**config.mk**
```make
export PLATFORM = ihp-sg13g2
export DESIGN_NAME = piso_shift_n
export DESIGN_NICKNAME = d
export VERILOG_FILES = /design/src/rtl/piso_shift_n.sv
export SDC_FILE = /design/constraint.sdc
export NUM_CORES = 1
export LEC_CHECK = 0
export ABC_AREA = 1
export BUFFER_PORTS_ARGS = -buffer_cell sg13g2_buf_2
export CORE_AREA = 22 22 85 88
export DETAILED_ROUTE_END_ITERATION = 10
export DIE_AREA = 0 0 107 110
export GPL_TIMING_DRIVEN = 1
export SLEW_MARGIN = 20
export SYNTH_ARGS = -nofsm -noshare
export SYNTH_HDL_FRONTEND = slang
export SYNTH_SLANG_ARGS = --single-unit
```
**constraint.sdc**
```tcl
create_clock -name clk -period 0.8 [get_ports clk]
set_clock_uncertainty 0.1 [all_clocks]
set_input_delay 0.08 -clock clk [delete_from_list [all_inputs] [get_ports clk]]
set_output_delay 0.08 -clock clk [all_outputs]
set_load 0.02 [all_outputs]
```
**src/rtl/piso_shift_n.sv**
```systemverilog
// piso_shift_n: parallel-in/serial-out egress shifter, LSB first.
// Captures data_in on an accepted ld strobe and emits one bit per clock.
// Optional feature macro: PISO_PARITY_EN appends an even-parity bit.
// Ports:
//   clk      - rising-edge clock
//   rst      - asynchronous reset, active-low
//   data_in  - N-bit parallel word
//   ld       - load strobe, accepted only while ready=1
//   ready    - high in IDLE, when a load will be accepted
//   busy     - high while a word (and parity bit) is being emitted
//   sout     - registered serial data bit
//   sout_vld - high in every cycle sout carries a valid bit
//   done     - one-cycle pulse with the final emitted bit
module piso_shift_n #(
    parameter int N = 8
) (
    input  logic         clk,
    input  logic         rst,
    input  logic [N-1:0] data_in,
    input  logic         ld,
    output logic         ready,
    output logic         busy,
    output logic         sout,
    output logic         sout_vld,
    output logic         done
);

    localparam int CW = $clog2(N);

`ifdef PISO_PARITY_EN
    typedef enum logic [1:0] {IDLE, SHIFT, PARITY} state_t;
`else
    typedef enum logic [1:0] {IDLE, SHIFT} state_t;
`endif

    state_t         state_q;
    logic [N-1:0]   shreg_q;
    logic [CW-1:0]  cnt_q;
    logic [CW-1:0]  cnt_d;
    logic           sout_q;
    logic           vld_q;
    logic           done_q;
`ifdef PISO_PARITY_EN
    logic           par_q;
`endif

    assign cnt_d = cnt_q - CW'(1);

    // Single FSM block; sout/sout_vld/done are registered.
    // The cycle carrying done is still a busy cycle, so the FSM
    // lingers one extra edge (cnt==0 in SHIFT, done_q in PARITY)
    // before returning to IDLE; a load is never accepted while done=1.
    always_ff @(posedge clk or negedge rst) begin
        if (!rst) begin
            state_q <= IDLE;
            shreg_q <= '0;
            cnt_q   <= '0;
            sout_q  <= 1'b0;
            vld_q   <= 1'b0;
            done_q  <= 1'b0;
`ifdef PISO_PARITY_EN
            par_q   <= 1'b0;
`endif
        end else begin
            unique case (state_q)
                IDLE: begin
                    done_q <= 1'b0;
                    if (ld) begin
                        sout_q  <= data_in[0];
                        shreg_q <= data_in >> 1;
                        cnt_q   <= CW'(N - 1);
                        vld_q   <= 1'b1;
                        state_q <= SHIFT;
`ifdef PISO_PARITY_EN
                        par_q   <= ^data_in;
`endif
                    end else begin
                        sout_q <= 1'b0;
                        vld_q  <= 1'b0;
                    end
                end
                SHIFT: begin
                    if (cnt_q == '0) begin
                        // Done cycle over: drop the valid qualifier.
                        sout_q  <= 1'b0;
                        vld_q   <= 1'b0;
                        done_q  <= 1'b0;
                        state_q <= IDLE;
                    end else begin
                        sout_q  <= shreg_q[0];
                        shreg_q <= shreg_q >> 1;
                        cnt_q   <= cnt_d;
                        vld_q   <= 1'b1;
                        if (cnt_q == CW'(1)) begin
`ifdef PISO_PARITY_EN
                            state_q <= PARITY;
`else
                            done_q  <= 1'b1;
`endif
                        end
                    end
                end
`ifdef PISO_PARITY_EN
                PARITY: begin
                    if (!done_q) begin
                        sout_q <= par_q;
                        vld_q  <= 1'b1;
                        done_q <= 1'b1;
                    end else begin
                        sout_q  <= 1'b0;
                        vld_q   <= 1'b0;
                        done_q  <= 1'b0;
                        state_q <= IDLE;
                    end
                end
`endif
                default: begin
                    state_q <= IDLE;
                end
            endcase
        end
    end

    assign ready    = (state_q == IDLE);
    assign busy     = (state_q != IDLE);
    assign sout     = sout_q;
    assign sout_vld = vld_q;
    assign done     = done_q;

endmodule

```
==> flow_summary.ini, run 1 <==
[outcome]
status = finished with violations
violations = negative setup slack

[sta]
setup_slack_ps = -104
rsz0062_at_grt = yes
worst_pin_slew_ps = 151
maxSlewViolCount = 0
slew_headroom_pct = 94.0
period_share_pct = 113
hold_slack_ps = 34.5
setup_violations = 14
hold_viol_final = 0
fmax_mhz = 1110
drv_fanout = 0
fin_crit_ps = 904

[clock_network]
cts_sinks = 14
cts_root_buffer = buf_2
numCtsBuffers = 3
cts_tree = done
clock_path_buffers = 2
cts_max_level = 1
clkLatencyLatePin_ps = 170
clk_pin_slew_ps = 80

[pwr]
internal_power_mw = 2.45
swShare_pct = 29.6
power_leakage_nw = 148
p_seq_share_pct = 43.4
ir_worst_vdd_mv = 16.3
p_per_area_nw_per_um2 = 1860
clockPowerShare_pct = 6.6
power.switching_mw = 1.03
pwr-share-comb_pct = 50.0

[die]
fp.dieH_microns = 110
start_util_pct = 31.3
die_area_sq_um = 11800
rows = 17
die_w_microns = 107
core-area_sq_um = 4040
num_io_pins = 16
tap_cells = 0

[grt]
grt_remaining_overflow = 0
grt_pass1_wl_microns = 3870
grt_max_degree = 9
grt_use_total_pct = 3.04
grt_pass1_vias = 605
antenna_found_initial = 0

[routing]
wl_metal3_microns = 944
wire_per_inst_microns = 20.8
avgViaCountPerCell = 4.94
metal4_length_microns = 23
dr.pass1.iters = 4
topRoutingLayerUsed = Metal4
drc = 0
vias = 593
drt_iter0_markers = 31
detail-route-antenna-nets = 0
drt_wl_total_microns = 2500
metal2Wirelength_microns = 1530

[cells_and_area]
finalNetCount = 132
diodes = 0
drive_gt1_share_pct = 54.2
layout-area-overhead-vs-synth_pct = 48.6
final_cell_area_sq_um = 1880
fill_cells = 251

[setup_path]
path_class = register to register
arrival_ps = 870
crit_path_start_kind = register
cp-end-kind = register
worst-path-max-fanout = 6
cp.required_ps = 760

[synth]
yosys_warnings = 1
synth-simple-area-share_pct = 22.8
synth.area.mux_share_pct = 9.47
synth_compound_area_share_pct = 5.74
synth_comb_area_leader = simple AND/OR/NAND/NOR gates
yosysUniqueCellTypes = 15
syn_nets = 83
seq_area_frac_synth_pct = 54.2
synth.avg_cell_area_sq_um = 17.6
synth_xor_area_share_pct = 0
ys_ff_latch = 14
syn-cell-area_sq_um = 1260
syn_inst = 72

[flow_run]
cap_violations = 0

[placed_design]
portBuffers = 15
pre_cts_slack_ps = -62.0
place_hpwl_microns = 1810
gp_congestion = 0.467
dpl_cell_area_sq_um = 1570

[hold_path]
hp-class = input pin to register
-- worst max-delay path: stages (launching register included) --
cell and delay [ps]:
dfrbpq_2 260, inv_2 50, nand2_2 50, buf_2 90
inv_4 30, nor3_2 130, a21oi_2 80
-- layer usage --
metal / track usage, % / up-vias
Metal3: 4.36 / 8
Metal2: 8.21 / 240
Metal4: 0 / 0
Metal1: - / 345
Metal5: 0 / -
-- final cells by class --
class                           count  area [sq um]  area share [%]
Timing Repair Buffer               46           543            28.9
Sequential cell                    14           689            36.7
Multi-Input combinational cell     49           568            30.2
Inverter                            7          45.4            2.41
Clock buffer                        4          34.5            1.83
-- synth_stat cells --
cell / number / share of area (%)
nor2_1: 2 / 1.1
nor2b_2: 1 / 1.0
nor2b_1: 2 / 1.4
nand2_1: 18 / 10
dfrbpq_1: 14 / 54
nor3_1: 1 / 0.72
mux2_2: 6 / 9.5
buf_16: 1 / 3.6
a21oi_1: 5 / 3.6
nand2_2: 1 / 0.86
o21ai_1: 3 / 2.2
buf_4: 1 / 1.1
inv_1: 7 / 3.0
nand3_1: 9 / 6.5
nor2_2: 1 / 0.86
-- cell usage in the layout, fill, tap and decap left out, drive strengths merged --
| cell | synthesis | routed |
|---|---|---|
| nor3 | 1 | 1 |
| nor2b | 3 | 3 |
| o21ai | 3 | 3 |
| nand2 | 19 | 19 |
| a21oi | 5 | 5 |
| dlygate4sd3 | 0 | 1 |
| nand3 | 9 | 9 |
| inv | 7 | 7 |
| buf | 2 | 49 |
| dfrbpq | 14 | 14 |
| nor2 | 3 | 3 |
| mux2 | 6 | 6 |
-- power groups by stage --
stage	Sequential [mW]	Combinational, mW	Clock, mW
2_1_floorplan	1.56	0.714	0
3_3_place_gp	1.51	1.21	0
3_5_place_dp	1.52	1.24	0
4_1_cts	1.51	1.57	0.237
5_1_grt	1.53	1.90	0.264
6_report	1.51	1.74	0.229
-- state kept, by name, indices dropped and copies added (netlist names) --
| name | flops |
|---|---|
| cnt_q | 3 |
| state_q | 1 |
| shreg_q | 7 |
| sout_vld | 1 |
| done | 1 |
| sout | 1 |
-- kinds of logic after synthesis --
group	count (synthesis)
DFF	14
buffers and inverters	9
AOI/OAI and AO/OA	8
muxes	6
and+or+nand+nor	35
-- metrics by stage --
| stage | setup TNS (ps) | total power, mW | utilization [%] | std cells |
|---|---|---|---|---|
| after floorplan | -811 | 2.28 | - | 72 |
| after global placement | -345 | 2.73 | 38.8 | 109 |
| after detailed placement | -497 | 2.76 | 38.8 | 109 |
| after CTS | -824 | 3.32 | 44.6 | 119 |
| after global routing | -1820 | 3.70 | 46.5 | 120 |
| final | -1000 | 3.49 | 46.5 | 120 |
-- final timing paths --
check,from,endpoint,slack [ps],cells after the start
worst max register to register,state_q[0]$_DFFE_PN0P_,cnt_q[2]$_DFFE_PN0P_,-100,6
max in group asynchronous,rst,shreg_q[3]$_DFFE_PN0P_,410,2
worst max-delay path,state_q[0]$_DFFE_PN0P_,cnt_q[2]$_DFFE_PN0P_,-100,6
worst min-delay path,data_in[7],shreg_q[6]$_DFFE_PN0P_,30,4
min in group asynchronous,rst,cnt_q[1]$_DFFE_PN0P_,70,1
worst min register to register,shreg_q[2]$_DFFE_PN0P_,shreg_q[2]$_DFFE_PN0P_,210,2
-- repair_timing --
action                                  4_1_cts  5_1_grt
pin swaps                                     5        2
hold endpoints to repair                      1        0
gates cloned                                  0        0
endpoints found under the setup margin       13       16
resized for setup                            21       16
hold buffers                                  1        0
setup buffers                                 6        3
(Power assumes the default switching activity.)
==> run 2: changes to the inputs <==
==> constraint.sdc (replaced) <==
create_clock -name clk -period 0.8 [get_ports clk]
set_clock_uncertainty 0.1 [all_clocks]
set_input_delay 0.04 -clock clk [delete_from_list [all_inputs] [get_ports clk]]
set_output_delay 0.04 -clock clk [all_outputs]
set_load 0.02 [all_outputs]
==> run 2 against run 1 <==
Net effect: the run still ends with negative setup slack unresolved; total power is 10% lower; first-iteration DRC count stayed put; largest cell class unchanged; clock power is 3% lower; cell area is 8.5% lower; die area stayed put; cell count is 4.2% lower; global-route usage is 0.099 points lower; critical path depth is 1 higher; sequential power hardly changed; non-clock buffer count is 5 lower; setup slack better by 47 ps; register-to-register slack better by 50 ps.
==> flow_summary.ini, run 2 (synthesized netlist as in run 1, its figures left out) <==
[outcome]
status = finished with violations
violations = negative setup slack

[grt]
grt_max_degree = 9
antenna_found_initial = 0
grt_remaining_overflow = 0
grt_use_total_pct = 2.94
grt_pass1_vias = 653
grt_pass1_wl_microns = 3790

[pwr]
pwr-share-comb_pct = 44.4
internal_power_mw = 2.23
swShare_pct = 28.7
p_per_area_nw_per_um2 = 1820
p_total_mw = 3.13
clockPowerShare_pct = 7.1
power.switching_uw = 899
p_seq_share_pct = 48.5
power_leakage_nw = 156
ir_worst_vdd_mv = 11.0

[setup_path]
r2r_slack_ps = -60
crit_path_start_kind = register
arrival_ps = 810
worst-path-max-fanout = 6
path_class = register to register
cp.required_ps = 760
cp-end-kind = register

[clock_network]
cts_max_level = 1
numCtsBuffers = 3
clock_path_buffers = 2
cts_tree = done
cts_root_buffer = buf_2
cts_sinks = 14
clkLatencyLatePin_ps = 170
clk_pin_slew_ps = 80

[cells_and_area]
largest_register_ffs = 7
largest-register = shreg_q
final_cells = 115
final_common_cell = buf_2
diodes = 0
layout-area-overhead-vs-synth_pct = 36.0
finalNetCount = 127
reg_top3 = shreg_q: 7 flops, cnt_q: 3 flops
final_cell_mix = buf_2, buf_1, nand2_1
drive_gt1_share_pct = 47.8

[die]
start_util_pct = 31.3
core-area_sq_um = 4040
die_w_microns = 107
fp.dieH_microns = 110
rows = 17
die_area_sq_um = 11800
tap_cells = 0
num_io_pins = 16

[sta]
fmax_mhz = 1170
rsz0062_at_grt = yes
setup_slack_ps = -57.3
worst_pin_slew_ps = 128
drv_fanout = 0
fin_tns_setup_ps = -600
slew_headroom_pct = 94.9
maxSlewViolCount = 0
hold_viol_final = 0
setup_violations = 12
fin_crit_ps = 857
period_share_pct = 107

[placed_design]
pre_cts_slack_ps = -59.5
gp_congestion = 0.466
placed_cells = 106
place_hpwl_microns = 1770
portBuffers = 15

[routing]
wl_metal3_microns = 930
wire_per_inst_microns = 19.7
drt_wl_total_microns = 2260
avgViaCountPerCell = 5.02
vias = 577
metal4_length_microns = 13
metal2Wirelength_microns = 1320
dr.pass1.iters = 4
drt_iter0_markers = 31
drc = 0
detail-route-antenna-nets = 0

[hold_path]
hp-class = input pin to asynchronous set/reset pin

[flow_run]
cap_violations = 0
==> run 2: worst paths after layout <==
check                                         endpoint                    from  cells past startpoint
worst min-delay path              cnt_q[1]$_DFFE_PN0P_                     rst                      1
worst min register to register          sout$_DFF_PN0_  shreg_q[0]$_DFFE_PN0P_                      2
worst max register to register    cnt_q[0]$_DFFE_PN0P_  state_q[0]$_DFFE_PN0P_                      7
max in group asynchronous             done$_DFFE_PN0P_                     rst                      2
min in group clk                shreg_q[0]$_DFFE_PN0P_                      ld                      4
worst max-delay path              cnt_q[0]$_DFFE_PN0P_  state_q[0]$_DFFE_PN0P_                      7
==> run 2: power groups by stage <==
| stage | sequential (mW) | clock, mW | combinational (mW) |
|---|---|---|---|
| after global routing | 1.53 | 0.257 | 1.56 |
| after CTS | 1.52 | 0.232 | 1.30 |
| after detailed placement | 1.52 | 0 | 1.22 |
| final | 1.52 | 0.223 | 1.39 |
| after floorplan | 1.56 | 0 | 0.714 |
| after global placement | 1.51 | 0 | 1.20 |
==> run 2: stage by stage <==
stage          instance area [sq um]  utilization [%]  hold slack [ps]
3_3_place_gp                    1550             38.4              111
2_1_floorplan                   1270                -             37.0
6_report                        1720             42.6             31.3
3_5_place_dp                    1550             38.4              112
5_1_grt                         1720             42.6             20.8
4_1_cts                         1660             41.1             25.8
==> run 2: final cells by class <==
cell class / instances / area (sq um)
fill: 259 / 2320
sequential: 14 / 691
multi-input combinational: 49 / 528
timing repair buffer: 41 / 423
inverter: 7 / 43.5
clock buffer: 4 / 34.5
==> run 2: critical path: stages, from the launching register on <==
cell and delay, ps:
dfrbpq_2 240, inv_2 40, nand2_2 70, buf_1 90, inv_2 50, buf_8 80, nor2_2 30, a21oi_2 50
==> run 2: what timing repair did <==
| action | CTS | global route |
|---|---|---|
| setup endpoints to repair | 11 | 15 |
| setup buffers | 2 | 2 |
| hold buffers | 2 | 0 |
| hold endpoints to repair | 2 | 0 |
| gates resized for setup | 11 | 10 |
| pin swaps | 3 | 1 |
==> run 2: routing by layer <==
metal / part of all wire (%) / vias up / track usage, %
Metal1: - / 330 / -
Metal2: 58 / 243 / 7.72
Metal3: 41 / 4 / 4.39
Metal4: 0.58 / 0 / 0
Metal5: 0 / - / 0
==> run 3: changes to the inputs <==
--- a/config.mk
+++ b/config.mk
@@ -8,9 +8,12 @@
 export ABC_AREA = 1
 export BUFFER_PORTS_ARGS = -buffer_cell sg13g2_buf_2
 export CORE_AREA = 22 22 85 88
+export CTS_CLUSTER_SIZE = 7
 export DETAILED_ROUTE_END_ITERATION = 10
 export DIE_AREA = 0 0 107 110
 export GPL_TIMING_DRIVEN = 1
+export PLACE_DENSITY_LB_ADDON = 0.15
+export REMOVE_ABC_BUFFERS = 1
 export SLEW_MARGIN = 20
 export SYNTH_ARGS = -nofsm -noshare
 export SYNTH_HDL_FRONTEND = slang
==> run 3 against run 2 <==
Net effect: the run still ends with negative setup slack unresolved; via count is 5.4% higher; critical path depth is 2 lower; global-route usage is 0.054 points higher; critical path type unchanged; critical endpoint is now cnt_q[1]$_DFFE_PN0P_.
==> flow_summary.ini, run 3 (synthesized netlist as in run 1, its figures left out) <==
[setup_path]
cp.required_ps = 770
critPathTopFamily = flip-flops
slowest_stage = dfrbpq_2
cp_num_buf_inv = 2
worst-path-max-fanout = 7
crit_path_start_kind = register
cp-end-kind = register
arrival_ps = 880
path_class = register to register
slowest_delay_ps = 230
path_cells = buf_2 -> nor2b_2 -> buf_1 -> nor3_2 -> a21oi_1

[sta]
drv_fanout = 0
fmax_mhz = 1090
period_share_pct = 114
slew_headroom_pct = 93.9
fin_crit_ps = 914
setup_violations = 14
rsz0062_at_grt = yes
hold_viol_final = 0
worst_pin_slew_ps = 152
maxSlewViolCount = 0
setup_slack_ps = -114

[pwr]
p_per_area_nw_per_um2 = 1800
power_leakage_nw = 150
ir_worst_vdd_mv = 14.1
p_total_mw = 3.21

[outcome]
status = finished with violations
violations = negative setup slack

[flow_run]
cap_violations = 0

[routing]
avgViaCountPerCell = 5.02
drt_wl_total_microns = 2430
drt_iter0_markers = 38
metal4_length_microns = 5
metal2Wirelength_microns = 1480
wire_per_inst_microns = 20.1
wl_metal3_microns = 943
topRoutingLayerUsed = Metal4
dr.pass1.iters = 2
vias = 608
detail-route-antenna-nets = 0
drc = 0

[cells_and_area]
final_common_cell = buf_2
final_cell_mix = buf_2, buf_1, nand2_1
reg_top3 = shreg_q: 7 flops, cnt_q: 3 flops
largest_register_ffs = 7
drive_gt1_share_pct = 41.3
layout-area-overhead-vs-synth_pct = 41.5
largest-register = shreg_q
final_cell_area_sq_um = 1790
diodes = 0
finalNetCount = 134
seq_area_sq_um = 688
fill_cells = 264
multi_input_area_sq_um = 513
final_cells = 121

[placed_design]
dpl_cell_area_sq_um = 1570
portBuffers = 15
place_hpwl_microns = 1820
placed_cells = 111
gp_congestion = 0.471

[die]
num_io_pins = 16
tap_cells = 0
start_util_pct = 31.3
rows = 17
core-area_sq_um = 4040
fp.dieH_microns = 110
die_area_sq_um = 11800
die_w_microns = 107

[clock_network]
cts_max_level = 1
numCtsBuffers = 3
cts_root_buffer = buf_2
clk_pin_slew_ps = 80
clock_path_buffers = 2
cts_tree = done
clkLatencyLatePin_ps = 180
cts_sinks = 14

[hold_path]
hp-class = input pin to asynchronous set/reset pin

[grt]
grt_remaining_overflow = 0
grt_max_degree = 9
antenna_found_initial = 0
grt_pass1_wl_microns = 3780
grt_use_total_pct = 2.99
grt_pass1_vias = 618
[run 3: cell types whose count changed in the layout (fill, tap and decap cells not counted), moves of 2 or more]
cell and change:
nand2_1 +5, nand2_2 -5, buf_1 +4, buf_8 +3
dfrbpq_1 +2, dfrbpq_2 -2, inv_2 -2
[run 3: worst paths after layout]
| path | to | cells past startpoint | slack, ps | start |
|---|---|---|---|---|
| worst max-delay path | cnt_q[1]$_DFFE_PN0P_ | 5 | -110 | state_q[0]$_DFFE_PN0P_ |
| worst min-delay path | cnt_q[0]$_DFFE_PN0P_ | 1 | 8 | rst |
| worst max register to register | cnt_q[1]$_DFFE_PN0P_ | 5 | -110 | state_q[0]$_DFFE_PN0P_ |
| worst min register to register | shreg_q[2]$_DFFE_PN0P_ | 2 | 200 | shreg_q[2]$_DFFE_PN0P_ |
| max in group asynchronous | shreg_q[2]$_DFFE_PN0P_ | 2 | 470 | rst |
| min in group clk | shreg_q[0]$_DFFE_PN0P_ | 4 | 50 | data_in[1] |
[run 3: cell type report]
cell class	instances	share of cell area, %
sequential	14	38.4
multi-input combinational	49	28.7
timing repair buffer	48	28.8
inverter	7	2.54
clock buffer	3	1.52
[run 3: routing by layer]
metal | track usage (%) | vias up
Metal5 | 0 | -
Metal4 | 0 | 0
Metal3 | 4.49 | 2
Metal2 | 7.84 | 259
Metal1 | - | 347
[run 3: per-stage QoR]
step | hold slack, ps | setup slack, ps | util, % | setup TNS, ps
floorplan | 37.0 | -383 | - | -4420
global placement | 111 | -200 | 38.9 | -2090
detailed placement | 111 | -225 | 38.9 | -2420
global route | 7.34 | -182 | 44.3 | -2150
finish | 8.43 | -114 | 44.3 | -1240
CTS | 12.6 | -124 | 43.1 | -1270
[run 3: repair_timing]
item                                    4_1_cts  5_1_grt
endpoints found under the hold margin         2        0
pin swaps                                     6        8
endpoints found under the setup margin       15       16
setup buffers                                 5        3
gates resized for setup                      14       10
hold buffers                                  2        0
[run 3: power breakdown]
group | switching, mW | internal [mW] | total [mW]
clock network | 0.143 | 0.0759 | 0.219
registers | 0.0925 | 1.39 | 1.48
logic | 0.689 | 0.824 | 1.51
total | 0.924 | 2.29 | 3.21
